===== src/rtl/wireframe_buffer_ctrl_pkg.sv =====
// Shared sizes and state types for the double-buffered wireframe sequencer.
package wireframe_buffer_ctrl_pkg;

  localparam int WIDTH               = 160;
  localparam int HEIGHT              = 120;
  localparam int WIREFRAME_ADDR_SIZE = $clog2(WIDTH * HEIGHT);

  typedef logic [WIREFRAME_ADDR_SIZE-1:0] wf_addr_t;

  typedef enum logic [1:0] {W_CLEAR, W_DRAW, W_SWAP} wf_wstate_t;
  typedef enum logic [1:0] {R_IDLE, R_PRIME, R_STREAM} wf_rstate_t;

endpackage


===== src/rtl/wireframe_scan.sv =====
// Front-buffer reader: primes the registered SRAM read, then streams pixels
// with valid/ready, tracking the linear address and x/y without a multiplier.
module wireframe_scan
  import wireframe_buffer_ctrl_pkg::*;
#(
  parameter  int WIDTH  = 4,
  parameter  int HEIGHT = 3,
  parameter  int AW     = 4,
  localparam int XW     = $clog2(WIDTH),
  localparam int YW     = $clog2(HEIGHT)
) (
  input  logic          clk,
  input  logic          n_rst,
  input  logic          flip,
  input  logic          pix_ready,
  input  logic          sram_data_out,
  output logic          pix_valid,
  output logic          pix_data,
  output logic [XW-1:0] pix_x,
  output logic [YW-1:0] pix_y,
  output logic          pix_last,
  output logic [AW-1:0] read_addr,
  output logic          idle
);

  localparam int            N    = WIDTH * HEIGHT;
  localparam logic [AW-1:0] LAST = AW'(N - 1);

  wf_rstate_t    state, state_next;
  logic [AW-1:0] cur;
  logic          handshake;

  assign pix_valid = (state == R_STREAM);
  assign pix_last  = pix_valid && (cur == LAST);
  assign pix_data  = sram_data_out;
  assign handshake = pix_valid && pix_ready;
  assign idle      = (state == R_IDLE);

  // The read address looks one pixel ahead on a handshake so the registered
  // SRAM output already holds the next pixel when it is presented.
  always_comb begin
    // NOTE: defaults first so every path assigns every output and no latch is inferred.
    state_next = state;
    read_addr  = '0;
    case (state)
      R_IDLE:   if (flip) state_next = R_PRIME;
      R_PRIME:  state_next = R_STREAM;
      R_STREAM: begin
        read_addr = cur;
        if (handshake) begin
          if (pix_last) state_next = R_IDLE;
          else          read_addr  = cur + 1'b1;
        end
      end
      default:  state_next = R_IDLE;
    endcase
  end

  // NOTE: non-blocking assignments so every register samples pre-edge values.
  always_ff @(posedge clk or negedge n_rst) begin
    if (!n_rst) begin
      state <= R_IDLE;
      cur   <= '0;
      pix_x <= '0;
      pix_y <= '0;
    end else begin
      state <= state_next;
      if (state == R_PRIME || (handshake && pix_last)) begin
        cur   <= '0;
        pix_x <= '0;
        pix_y <= '0;
      end else if (handshake) begin
        cur <= cur + 1'b1;
        if (pix_x == XW'(WIDTH - 1)) begin
          pix_x <= '0;
          pix_y <= pix_y + 1'b1;
        end else begin
          pix_x <= pix_x + 1'b1;
        end
      end
    end
  end

endmodule


===== src/rtl/wireframe_buffer_ctrl.sv =====
// Sequencer for the double-buffered wireframe SRAM: clears the back buffer,
// passes drawer writes through, and flips only when drawer and reader are done.
module wireframe_buffer_ctrl
  import wireframe_buffer_ctrl_pkg::*;
#(
  parameter  int WIDTH  = wireframe_buffer_ctrl_pkg::WIDTH,
  parameter  int HEIGHT = wireframe_buffer_ctrl_pkg::HEIGHT,
  parameter  int AW     = WIREFRAME_ADDR_SIZE,
  localparam int XW     = $clog2(WIDTH),
  localparam int YW     = $clog2(HEIGHT)
) (
  input  logic          clk,
  input  logic          n_rst,
  input  logic          draw_req,
  input  logic [AW-1:0] draw_addr,
  input  logic          draw_data,
  output logic          draw_ready,
  output logic          draw_ack,
  input  logic          frame_done,
  output logic          pix_valid,
  input  logic          pix_ready,
  output logic          pix_data,
  output logic [XW-1:0] pix_x,
  output logic [YW-1:0] pix_y,
  output logic          pix_last,
  output logic          sram_write_en,
  output logic          sram_data_in,
  output logic [AW-1:0] sram_write_addr,
  output logic [AW-1:0] sram_read_addr,
  output logic          sram_flip,
  input  logic          sram_data_out,
  output logic [7:0]    frame_count
);

  localparam int            N    = WIDTH * HEIGHT;
  localparam logic [AW-1:0] LAST = AW'(N - 1);

  wf_wstate_t    w_state, w_state_next;
  logic [AW-1:0] clr_addr;
  logic          reader_idle;

  assign draw_ack = draw_req && draw_ready;

  always_comb begin
    w_state_next    = w_state;
    draw_ready      = 1'b0;
    sram_write_en   = 1'b0;
    sram_data_in    = 1'b0;
    sram_write_addr = clr_addr;
    sram_flip       = 1'b0;
    case (w_state)
      W_CLEAR: begin
        sram_write_en = 1'b1;
        if (clr_addr == LAST) w_state_next = W_DRAW;
      end
      W_DRAW: begin
        draw_ready      = 1'b1;
        sram_write_en   = draw_req;
        sram_write_addr = draw_addr;
        sram_data_in    = draw_data;
        if (frame_done) w_state_next = W_SWAP;
      end
      // Swap waits for the reader so a frame is never torn mid-stream.
      W_SWAP: begin
        if (reader_idle) begin
          sram_flip    = 1'b1;
          w_state_next = W_CLEAR;
        end
      end
      default: w_state_next = W_CLEAR;
    endcase
  end

  always_ff @(posedge clk or negedge n_rst) begin
    if (!n_rst) begin
      w_state     <= W_CLEAR;
      clr_addr    <= '0;
      frame_count <= '0;
    end else begin
      w_state <= w_state_next;
      if (w_state == W_CLEAR) clr_addr <= (clr_addr == LAST) ? '0 : clr_addr + 1'b1;
      if (sram_flip) begin
        frame_count <= frame_count + 1'b1;
        clr_addr    <= '0;
      end
    end
  end

  wireframe_scan #(
    .WIDTH  (WIDTH),
    .HEIGHT (HEIGHT),
    .AW     (AW)
  ) u_scan (
    .clk           (clk),
    .n_rst         (n_rst),
    .flip          (sram_flip),
    .pix_ready     (pix_ready),
    .sram_data_out (sram_data_out),
    .pix_valid     (pix_valid),
    .pix_data      (pix_data),
    .pix_x         (pix_x),
    .pix_y         (pix_y),
    .pix_last      (pix_last),
    .read_addr     (sram_read_addr),
    .idle          (reader_idle)
  );

endmodule

===== config.mk =====
export PLATFORM = asap7
export DESIGN_NAME = wireframe_buffer_ctrl
export DESIGN_NICKNAME = d
export VERILOG_FILES = /design/src/rtl/wireframe_buffer_ctrl_pkg.sv /design/src/rtl/wireframe_scan.sv /design/src/rtl/wireframe_buffer_ctrl.sv
export SDC_FILE = /design/constraint.sdc
export NUM_CORES = 1
export LEC_CHECK = 0
export ABC_AREA = 1
export BUFFER_PORTS_ARGS = -buffer_cell BUFx2_ASAP7_75t_R
export CORE_UTILIZATION = 25
export CORNER = TC
export CTS_CLUSTER_SIZE = 24
export DETAILED_ROUTE_END_ITERATION = 6
export GPL_TIMING_DRIVEN = 0
export SYNTH_ARGS = -nofsm -noshare
export SYNTH_HDL_FRONTEND = slang
export SYNTH_SLANG_ARGS = --single-unit

===== constraint.sdc =====
# times in ps, capacitances in fF
create_clock -name clk -period 430 [get_ports clk]
set_input_delay 43 -clock clk [delete_from_list [all_inputs] [get_ports clk]]
set_output_delay 43 -clock clk [all_outputs]
set_load 10 [all_outputs]

Word level (Yosys, flattened, before mapping)
Index checks and enable logic that the tools add are counted.

cells by class
  $add $sub $neg = 5
  equal/unequal tests = 13
  muxes and demuxes = 28
  reductions and logical operators = 13

operators by type and width
  kind                                                                     number
  15-bit 2-to-1 mux                                                        9
  15-bit by 1-bit adder with 15-bit output, second input constant          2
  15-bit == test, second input constant                                    2
  8-bit 2-to-1 mux                                                         3
  7-bit 2-to-1 mux                                                         3
  8-bit by 1-bit adder with 8-bit output, second input constant            2
  2-bit 2-to-1 mux                                                         6
  2-bit one-hot mux with 3 select lines                                    2
  2-bit inequality test, second input constant                             5
  8-bit == test, second input constant                                     1
  7-bit by 1-bit adder with 7-bit output, second input constant            1
  3-bit AND reduction                                                      2
  2-bit nonzero test                                                       3
  2-bit by 1-bit == test with 1-bit output, second input constant          2
  2-bit == test, second input constant                                     2
  1-bit logical AND                                                        4
  2-bit zero test                                                          2
  1-bit 2-to-1 mux                                                         4
  2-bit by 1-bit inequality test with 1-bit output, second input constant  1
  1-bit one-hot mux with 2 select lines                                    1
  2-bit AND reduction                                                      1
  1-bit logical OR                                                         1

storage, ports and cells
  bits in registers = 57
  output and inout port bits = 61
  word-level logic and storage cells = 66

Longest topological paths before layout
Gate-level depths: netlist (run 1).

  word-level depth = 6
  gate-level depth with buffers = 9
  depth with buffers taken out = 9

Modules after synthesis
Synthesis (run 1) repeated with hierarchy kept, for this count alone.

second synthesis, totals
  cell total of the unflattened synthesis = 453
  area total of the unflattened synthesis = 58.524 sq um

by module, submodules not included
  module                 times used  cells each  area each (sq um)
  wireframe_scan         1           257         33.417
  wireframe_buffer_ctrl  1           196         25.107

Worst setup path after synthesis (run 1)
Ideal clock, no wire load.

  path type = register to output
  from = register u_scan.cur[0]
  to = output port sram_read_addr[11]
  data arrival time = 333.7 ps
  slack = 53.3 ps
  cell stages (with the launch flop) = 10
  cell sequence = DFFASRHQNx1 NOR2x2 NAND2x2 NOR2x2 NAND2x2 NOR2x2 NOR2x1 BUFx3 OAI21x1 OAI21x1

on the way
  longest elaborated chain between the ends = 5

ends and longest elaborated chain
  element                 line                         RTL
  from (decl)             wireframe_scan.sv:30         logic [AW-1:0] cur;
  from (signal assigned)  wireframe_scan.sv:73         cur <= cur + 1'b1;
  15-bit == test          wireframe_scan.sv:34         assign pix_last = pix_valid && (cur == LAST);
  1-bit logical AND       wireframe_scan.sv:34
  via pix_last            wireframe_buffer_ctrl.sv:25  output logic pix_last,
  15-bit 2-to-1 mux       wireframe_scan.sv:51         if (pix_last) state_next = R_IDLE;
  15-bit 2-to-1 mux       wireframe_scan.sv:50         if (handshake) begin
  15-bit 2-to-1 mux       wireframe_scan.sv:45         case (state)
  to (decl)               wireframe_buffer_ctrl.sv:29  output logic [AW-1:0] sram_read_addr,

The timed path passes the listed nets, and every way through them passes these cells.

Worst setup path in the final report (run 1)
  from = register u_scan.cur[9]
  to = output port sram_read_addr[14]

on the way
  longest elaborated chain between the ends = 5

ends and longest elaborated chain
  element                                                                           line
  branches (longest 2 deep; another with 15-bit by 1-bit adder with 15-bit output)  --
  15-bit 2-to-1 mux (*)                                                             wireframe_scan.sv:51
  15-bit 2-to-1 mux (*)                                                             wireframe_scan.sv:50
  15-bit 2-to-1 mux (*)                                                             wireframe_scan.sv:45

Mark *: on every way between the ends.

==> flow_metrics.tcl, run 1 <==
set metrics [dict create \
    netlist.area_leader.share 0.382 \
    power.static_leakage_nw 56.3 \
    avgRoutedWirePerCell_um 1.71 \
    whs_ps 7.82 \
    router_iterations_before_antenna_repair 4 \
    tritoncts "built" \
    multi_input_area_um2 31.2 \
    clock_power_share 0.212 \
    placement_rows 55 \
    finalCriticalPeriod_ps 408 \
    synth_most_common_cell "NAND2x1" \
    worst_r2r_endpoint "u_scan.pix_y[0]" \
    floorplan.initialDensity 0.254 \
    cts_root_buffer "BUFx4" \
    worstHoldPathType "in -> reg" \
    drv_cap 0 \
    synth-main-ff-cell "DFFASRHQNx1" \
    post_route_cells_drive_above_1_share 0.295 \
    worst-r2r-setup-slack_ps 107 \
    drt.antenna.violating_nets 0 \
    ys_types 32 \
    depth_of_the_most_critical_reg_to_reg_path 8 \
    timing.hold.worst_path_depth 3 \
    finalCritPeriodShare 0.950 \
    count_of_routing_violations_after_the_opening_detailed_route_iteration 75 \
    dp.final_hpwl_um 912 \
    crit_path_max_fanout 10 \
    global_route_wire_length_before_repair_um 1940 \
    place.gp.congestion 0.545 \
    worstSetupPathType "reg -> out" \
    fillCellCount 1117 \
    top_level_i_o_count 83 \
    run_status "finished, final reports clean" \
    report.final.slew_viol_count 0 \
    setup.worst_path.end "sram_read_addr[14]" \
    cts-buffers-inserted 9 \
    area.growth.synth_to_final_pct 26.6 \
    grtUsageTotal 0.0531 \
    path_clk_slew_ps 20 \
    combPwrFrac 0.501 \
    swShare 0.464 \
    setup_total_negative_slack_ps 0 \
    timing_hold_violations_final 0 \
    netSwitchingPower_uw 295 \
    synth.yosys.warnings 1 \
    endpoint_kind "primary output" \
    start_of_the_worst_register_to_register_path "u_scan.cur[9]" \
    num-nets-final 624 \
    fin_worst_skew_ps 3.78 \
    cp_data_required_time_ps 387 \
    synth_xor_area_frac 0.0567 \
    worst_slew_margin_rel 0.130 \
    drt-vias-per-instance 5.85 \
    setup_viol 0 \
    pwr-share-seq 0.287 \
    detail_route.drc_violations 0 \
    max-vdd-ir-drop_mv 2.76 \
    layout.core_utilization 0.321 \
    grt_pass1_vias 3896 \
    pd_cells_nw_per_um2 8870 \
    grt_start_max_net_pins 58 \
    yosys.area.top_type "DFFASRHQNx1" \
    timing.fmax_mhz 2450 \
    num_antenna_cells 0 \
    worst_setup_path_start_kind "flip-flop" \
    grt_overflow_total 0 \
    synthTopCellsByArea "DFFASRHQNx1 38%, NAND2x1 11%, NOR2x1 8.8%" \
    postRouteWirelength_um 1220 \
    cts_htree_levels 3 \
    post_synth_and_or_nand_nor_area_fraction 0.331 \
    final-seq-area_um2 21.6 \
    avgSynthCellArea_um2 0.129 \
    synth.top_cells.by_count "69 x NAND2x1, 59 x INVx1, 57 x DFFASRHQNx1, 57 x NOR2x1, 40 x AO21x1" \
    fp.coreArea_um2 223 \
    rsz0062_at_grt "false" \
    die-area_um2 291 \
    netlist_area_before_placement_um2 56.6 \
    worst-endpoint-arrival_ps 365 \
    cts_num_sinks 57 \
    synth.yosys.seq_area_share 0.382 \
    transition_at_the_pin_with_the_smallest_max_transition_slack_ps 278 \
    die_width_um 17.0 \
    power.internal_uw 340 \
    detailed_route_via_count 4192 \
    clkLatencyLatePin_ps 62 \
    placement.io_buffers 81 \
    gate_count_of_the_mapped_netlist 439 \
    dominant_combinational_cell_family_by_area_after_synthesis "simple AND/OR/NAND/NOR gates" \
    cts-root-to-sink-buffers 2 \
    synth_async_sr_flop_share 1.00 \
    synthAdderAreaFrac 0 \
    dieHeight_um 17.0 \
    synth_seq_cells 57 \
    synth-compound-area-share 0.160 \
    critPathLaunch "u_scan.cur[9]" \
]
-- worst max-delay path, stage by stage, from the launching register on --
cell,delay (ps)
DFFASRHQNx1,80
NOR2x1,35
NAND2x1,23
NOR2x1,18
NAND2x2,21
NAND2x2,26
BUFx6f,32
NAND2x1,17
OAI21x1,14
BUFx3,31
-- power by group through the flow --
stage | Combinational [mW] | Clock [mW] | Sequential [mW]
after floorplan | 0.250 | 0 | 0.189
after global placement | 0.299 | 0 | 0.192
after detailed placement | 0.300 | 0 | 0.193
after CTS | 0.314 | 0.139 | 0.184
after global routing | 0.333 | 0.144 | 0.184
final | 0.319 | 0.135 | 0.182
-- how the worst min path moves through the flow --
stage	from	slack (ps)	to
2_1_floorplan	n_rst	22	clr_addr[0]
3_3_place_gp	u_scan.pix_y[6]	57	u_scan.pix_y[6]
3_5_place_dp	u_scan.pix_y[6]	57	u_scan.pix_y[6]
4_1_cts	pix_ready	6	u_scan.state[1]
5_1_grt	pix_ready	5	u_scan.state[1]
6_report	pix_ready	8	u_scan.state[1]
-- registers in the layout, summed over array words and instances (netlist names) --
name,flops
u_scan.state,2
u_scan.pix_x,8
frame_count,8
u_scan.pix_y,7
clr_addr,15
w_state,2
u_scan.cur,15
-- routing by layer --
metal  wire, um  vias up  global-route usage
M7            0        -                   0
M6            0        0                   0
M5           42        0              0.0196
M4          106       41              0.0193
M3          552      196              0.0951
M2          521     2287               0.128
M1            -     1668                   -
-- repair_timing --
action                                  4_1_cts  5_1_grt
setup buffers                                 8        6
endpoints found under the hold margin         1        0
resized for setup                             5        6
hold buffers                                  1        0
endpoints found under the setup margin       13       10
pin swaps                                     1        0
gates cloned                                  0        0
-- layout by cell type, fill, tap and decap left out --
cell type	instances
OR4x1	2
OAI22x1	5
NOR2x1	56
AND2x2	9
BUFx10	2
AND4x1	5
INVx3	2
AO21x1	40
TIEHIx1	57
XOR2x2	18
AND3x1	24
AOI21x1	10
OR3x1	12
NAND2x2	4
DFFASRHQNx1	57
BUFx4	9
INVx1	59
BUFx3	17
NOR2x2	6
AND2x4	1
XNOR2x2	2
NAND3x1	5
BUFx2	89
INVx2	3
AND5x1	1
OA21x2	9
AO32x1	1
BUFx8	3
OR2x2	1
OAI21x1	21
AOI221x1	1
NAND3x2	1
NOR3x1	3
NAND2x1	68
BUFx6f	3
-- stage by stage --
stage                     setup slack, ps  cell area, um^2  power (mW)  cells
after detailed placement             36.7             68.2       0.493    686
after floorplan                      53.3             59.1       0.438    495
after global routing                 3.85             71.6       0.661    716
final                                21.5             71.6       0.635    716
after global placement               36.1             68.2       0.491    686
after CTS                            1.79             71.0       0.636    710
-- cells by family after synthesis --
group                  after synthesis
flip-flops                          57
buffers and inverters               76
other                                1
XOR/XNOR                            20
AND/OR/NAND/NOR                    198
AO/OA/AOI/OAI                       87
-- final cells by class --
type | instances | area share
Clock inverter | 1 | 0.00102
Tie cell | 57 | 0.0348
Multi-Input combinational cell | 305 | 0.435
Tap cell | 110 | 0.0448
Timing Repair Buffer | 96 | 0.102
Inverter | 63 | 0.0395
Clock buffer | 14 | 0.0244
Sequential cell | 57 | 0.302
Buffer | 13 | 0.0167
Note: power is estimated with default switching activity, not from simulation.
==> run 2, diff against run 1 <==
- MAX_ROUTING_LAYER: default -> M5
==> flow_metrics.tcl, run 2 (synthesis results as in run 1) <==
set metrics [dict create \
    transition_at_the_pin_with_the_smallest_max_transition_slack_ps 277 \
    count_of_routing_violations_after_the_opening_detailed_route_iteration 72 \
    rsz0062_at_grt "false" \
    cts-root-to-sink-buffers 2 \
    timing_hold_violations_final 0 \
    crit_path_max_fanout 10 \
    worst-endpoint-arrival_ps 365 \
    worst_slew_margin_rel 0.133 \
    pd_cells_nw_per_um2 8860 \
    dp.final_hpwl_um 912 \
    wl_m4_um 85 \
    power.static_leakage_nw 56.3 \
    timing.hold.worst_path_depth 3 \
    cp_cell_sequence "NOR2x1 -> NAND2x1 -> NOR2x1 -> NAND2x2 -> NAND2x2 -> BUFx6f -> NAND2x1 -> OAI21x1 -> BUFx3" \
    die-area_um2 291 \
    placement.io_buffers 81 \
    worst-r2r-setup-slack_ps 107 \
    grtUsageTotal 0.0691 \
    drt-vias-per-instance 5.81 \
    die_width_um 17.0 \
    worst_setup_path_start_kind "flip-flop" \
    top_level_i_o_count 83 \
    start_of_the_worst_register_to_register_path "u_scan.cur[9]" \
    critPathBufInv 2 \
    worst_min_delay_path_endpoint "u_scan.state[1]" \
    detailed_route_via_count 4160 \
    detail_route.wirelength.m2_um 541 \
    worstSetupPathType "reg -> out" \
    cts_num_sinks 57 \
    most_common_library_cell_in_the_layout_ignoring_fill_and_taps "BUFx2" \
    drv_cap 0 \
    dieHeight_um 17.0 \
    clkLatencyLatePin_ps 62 \
    fin_worst_skew_ps 3.86 \
    fillCellCount 1117 \
    floorplan.initialDensity 0.254 \
    max-vdd-ir-drop_mv 2.76 \
    global_route_wire_length_before_repair_um 1930 \
    report.final.slew_viol_count 0 \
    num-nets-final 624 \
    largestRegisters "clr_addr: 15 flops, u_scan.cur: 15 flops" \
    timing.fmax_mhz 2450 \
    cp_slowest_cell "DFFASRHQNx1" \
    hold_start "pix_ready" \
    dr.max_layer_used "M5" \
    drt.antenna.violating_nets 0 \
    finalCritPeriodShare 0.949 \
    multi_input_area_um2 31.2 \
    grt_overflow_total 0 \
    post_route_cells_drive_above_1_share 0.295 \
    worstHoldPathType "in -> reg" \
    tritoncts "built" \
    post-place-cells 686 \
    path_clk_slew_ps 20 \
    detail_route.drc_violations 0 \
    endpoint_kind "primary output" \
    setup_viol 0 \
    cts_root_buffer "BUFx4" \
    critPathMaxStageDelay_ps 80 \
    cp_data_required_time_ps 387 \
    cts_htree_levels 3 \
    grt_pass1_vias 3917 \
    router_iterations_before_antenna_repair 4 \
    fp.coreArea_um2 223 \
    area.growth.synth_to_final_pct 26.6 \
    worst_r2r_endpoint "u_scan.pix_y[1]" \
    depth_of_the_most_critical_reg_to_reg_path 8 \
    cts-buffers-inserted 9 \
    setup_total_negative_slack_ps 0 \
    placement_rows 55 \
    final-seq-area_um2 21.6 \
    timing.critical_path.max_delay_family "simple AND/OR/NAND/NOR gates" \
    finalCriticalPeriod_ps 408 \
    num_antenna_cells 0 \
    final-instance-count-excl-fill 716 \
    avgRoutedWirePerCell_um 1.71 \
    commonest_cells_after_routing_fill_and_taps_aside "89 x BUFx2, 68 x NAND2x1, 59 x INVx1" \
    grt_start_max_net_pins 58 \
    run_status "finished, final reports clean" \
    postRouteWirelength_um 1220 \
    place.gp.congestion 0.584 \
    dr_wl_m3_um 551 \
]
-- run 2: cell counts in the layout (fill, tap and decap cells not counted) --
No cell type changed its count.
-- run 2: report_power, final --
group          switching [mW]  internal, mW
Sequential             0.0288         0.153
Combinational           0.207         0.112
Clock                  0.0589        0.0754
Total                   0.294         0.340
-- run 2: area by class of cell --
cell class | count | share of cell area
repair buffers | 96 | 0.102
inverters | 63 | 0.0395
flip-flops and latches | 57 | 0.302
tie cells | 57 | 0.0348
clock inverters | 1 | 0.00102
plain buffers | 13 | 0.0167
multi-input cells | 305 | 0.435
well taps | 110 | 0.0448
clock buffers | 14 | 0.0244
-- run 2: worst min-delay path: stages --
cell and delay [ps]:
BUFx2 15, AO21x1 18, NAND2x1 8
-- run 2: through the flow --
stage / cell area (um^2) / util / worst slack, ps / power, mW / hold WS, ps
floorplan: 59.1 / - / 53.3 / 0.438 / 21.8
global placement: 68.2 / 0.306 / 35.9 / 0.491 / 56.7
detailed placement: 68.2 / 0.306 / 36.5 / 0.493 / 57.3
CTS: 71.0 / 0.318 / 1.60 / 0.636 / 6.09
global route: 71.6 / 0.321 / 3.91 / 0.661 / 4.55
finish: 71.6 / 0.321 / 21.9 / 0.635 / 7.80
-- run 2: repair_timing --
item	CTS	global route
setup endpoints to repair	13	10
resized for setup	5	6
setup buffers	8	6
pin swaps	1	0
hold buffers	1	0
hold endpoints to repair	1	0
gates cloned	0	0
-- run 2: how the worst max path moves through the flow --
| stage | startpoint | endpoint | slack (ps) | cells after the start |
|---|---|---|---|---|
| final | u_scan.cur[9] | sram_read_addr[14] | 22 | 9 |
| after global routing | u_scan.cur[12] | sram_read_addr[14] | 4 | 10 |
| after CTS | u_scan.cur[1] | sram_read_addr[14] | 2 | 10 |
| after detailed placement | u_scan.cur[0] | sram_read_addr[14] | 37 | 9 |
| after global placement | u_scan.cur[0] | sram_read_addr[14] | 36 | 9 |
| after floorplan | u_scan.cur[0] | sram_read_addr[11] | 53 | 9 |
-- run 2: per-layer routing --
metal,up-vias,GRT usage
M7,-,-
M6,0,-
M3,176,0.0949
M5,0,0.0199
M1,1668,-
M4,41,0.0149
M2,2275,0.132
==> run 3, diff against run 2 <==
- PLACE_DENSITY: default -> 0.51
- SYNTH_HIERARCHICAL: default -> 1
- SYNTH_MINIMUM_KEEP_SIZE: default -> 0
==> flow_metrics.tcl, run 3 <==
set metrics [dict create \
    critical_path_depth 11 \
    worst-r2r-setup-slack_ps 83 \
    yosys.area.top_type "DFFASRHQNx1" \
    postRouteWirelength_um 1290 \
    crit_path_max_fanout 10 \
    pd_cells_nw_per_um2 7660 \
    grt_start_max_net_pins 58 \
    cp_slowest_cell "DFFASRHQNx1" \
    worst-endpoint-arrival_ps 370 \
    top_level_i_o_count 83 \
    commonest_cells_after_routing_fill_and_taps_aside "86 x BUFx2, 67 x NOR2x1, 67 x NAND2x1" \
    critPathLaunch "u_scan/state[0]" \
    cp_data_required_time_ps 387 \
    gate_count_of_the_mapped_netlist 453 \
    tritoncts "built" \
    synth_seq_cells 57 \
    placement.io_buffers 81 \
    synth.yosys.seq_area_share 0.369 \
    num_antenna_cells 0 \
    finalCriticalPeriod_ps 413 \
    timing.critical_path.max_delay_family "simple AND/OR/NAND/NOR gates" \
    worstHoldPathType "in -> reg" \
    dp.final_hpwl_um 967 \
    setup_viol 0 \
    finalCritPeriodShare 0.960 \
    synth-main-ff-cell "DFFASRHQNx1" \
    dp_slack_ps 32.0 \
    detailed_route_via_count 4250 \
    cp_cell_sequence "BUFx6f -> INVx2 -> NOR3x1 -> NAND2x1 -> NOR2x1 -> NAND2x2 -> NAND2x2 -> BUFx6f -> NAND2x1 -> OAI21x1 -> BUFx4f" \
    path_clk_slew_ps 21 \
    most_common_library_cell_in_the_layout_ignoring_fill_and_taps "BUFx2" \
    die-area_um2 299 \
    critPathMaxStageDelay_ps 62 \
    placement_rows 56 \
    worstSetupPathType "reg -> out" \
    final-instance-count-excl-fill 729 \
    netlist_area_before_placement_um2 58.5 \
    global_route_wire_length_before_repair_um 2060 \
    setup.worst_path.end "sram_read_addr[14]" \
    dieHeight_um 17.3 \
    critPathBufInv 4 \
    floorplan.initialDensity 0.254 \
    endpoint_kind "primary output" \
    cts-root-to-sink-buffers 2 \
    grt_overflow_total 0 \
    worst_slew_margin_rel 0.151 \
    synth.yosys.warnings 33 \
    count_of_routing_violations_after_the_opening_detailed_route_iteration 75 \
    synth_async_sr_flop_share 1.00 \
    avgRoutedWirePerCell_um 1.77 \
    start_of_the_worst_register_to_register_path "u_scan/state[1]" \
    detail_route.wirelength.m2_um 558 \
    drv_cap 0 \
    cts_num_sinks 57 \
    area.growth.synth_to_final_pct 25.4 \
    power.static_leakage_nw 60.2 \
    wl_m4_um 85 \
    drt-vias-per-instance 5.83 \
    grtUsageTotal 0.0692 \
    post_route_cells_drive_above_1_share 0.306 \
    worst_r2r_endpoint "u_scan/pix_y[2]" \
    num-nets-final 634 \
    worst_slack_ps 17.1 \
    cts_root_buffer "BUFx4" \
    cts_htree_levels 3 \
    synth.top_cells.by_count "68 x NAND2x1, 68 x NOR2x1, 61 x INVx1" \
    synthTopCellsByArea "DFFASRHQNx1 37%, NAND2x1 10%, NOR2x1 10%" \
    drt.antenna.violating_nets 0 \
    setup_total_negative_slack_ps 0 \
    detail_route.drc_violations 0 \
    fin_worst_skew_ps 4.25 \
    ys_types 38 \
    timing.fmax_mhz 2420 \
    largestRegisters "clr_addr: 15 flops, u_scan/cur: 15 flops" \
    depth_of_the_most_critical_reg_to_reg_path 8 \
    die_width_um 17.3 \
    cts-buffers-inserted 9 \
    whs_ps 7.76 \
    fp.coreArea_um2 230 \
    place.gp.congestion 0.599 \
    router_iterations_before_antenna_repair 3 \
    timing_hold_violations_final 0 \
    report.final.slew_viol_count 0 \
    post-place-cells 701 \
    netlist.area_leader.share 0.369 \
    rsz0062_at_grt "true" \
    avgSynthCellArea_um2 0.129 \
    grt_pass1_vias 4185 \
    worst_setup_path_start_kind "flip-flop" \
    dr_wl_m3_um 619 \
    run_status "finished, final reports clean" \
    clkLatencyLatePin_ps 62 \
    transition_at_the_pin_with_the_smallest_max_transition_slack_ps 272 \
    max-vdd-ir-drop_mv 1.60 \
]
run 3: changes by cell type in the layout (fill, tap and decap cells not counted), moves of 4 or more:
cell     change
OR3x1        -6
XOR2x2       +5
AOI21x1      +4
INVx2        +4
AND4x1       -4
NOR2x1      +11
run 3: worst min-delay path by stage:
stage	start	endpoint	slack, ps	depth (start not counted)
detailed placement	u_scan/pix_y[6]	u_scan/pix_y[6]	57	1
global route	pix_ready	u_scan/state[1]	5	3
global placement	u_scan/pix_y[6]	u_scan/pix_y[6]	57	1
finish	pix_ready	u_scan/state[1]	8	3
floorplan	n_rst	clr_addr[0]	22	0
CTS	frame_done	w_state[1]	0.2	2
run 3: final cells by class:
type	instances	area [um^2]
clock buffers	16	2.03
inverters	71	3.38
tie cells	57	2.49
flip-flops and latches	57	21.6
plain buffers	12	1.27
repair buffers	93	6.98
well taps	112	3.27
fillers	1108	157
multi-input cells	311	32.4
run 3: repair_timing:
item	CTS	global route
pin swaps	2	3
hold buffers	0	1
setup buffers	8	3
hold endpoints to repair	0	1
setup endpoints to repair	10	6
resized for setup	4	3
run 3: stage by stage:
stage,power [mW],util,area (um^2)
after CTS,0.566,0.317,73.0
final,0.562,0.319,73.4
after global placement,0.410,0.304,70.1
after detailed placement,0.411,0.304,70.1
after global routing,0.583,0.319,73.4
after floorplan,0.366,-,60.9
run 3: power by group:
part	total [mW]	switching, mW	internal [mW]
Combinational	0.252	0.166	0.0856
Clock	0.146	0.0596	0.0864
Sequential	0.164	0.0217	0.143
run 3: kinds of logic after synthesis:
group	count (synthesis)	synth area share
xor gates and xnor gates	25	0.0688
buffers and inverters	83	0.0782
AOI/OAI and AO/OA	89	0.162
and+or+nand+nor	197	0.320
DFF	57	0.369
other	2	0.00149
run 3: per-layer routing:
layer / up-vias / part of all wire / global-route usage
M7: - / 0 / -
M6: 0 / 0 / -
M5: 0 / 0.021 / 0.0154
M4: 31 / 0.066 / 0.0152
M3: 182 / 0.48 / 0.104
M2: 2355 / 0.43 / 0.125
M1: 1682 / - / -
run 3: worst min-delay path, cell delays in order:
cell and delay (ps):
BUFx2 17, AO21x1 19, NAND2x1 7
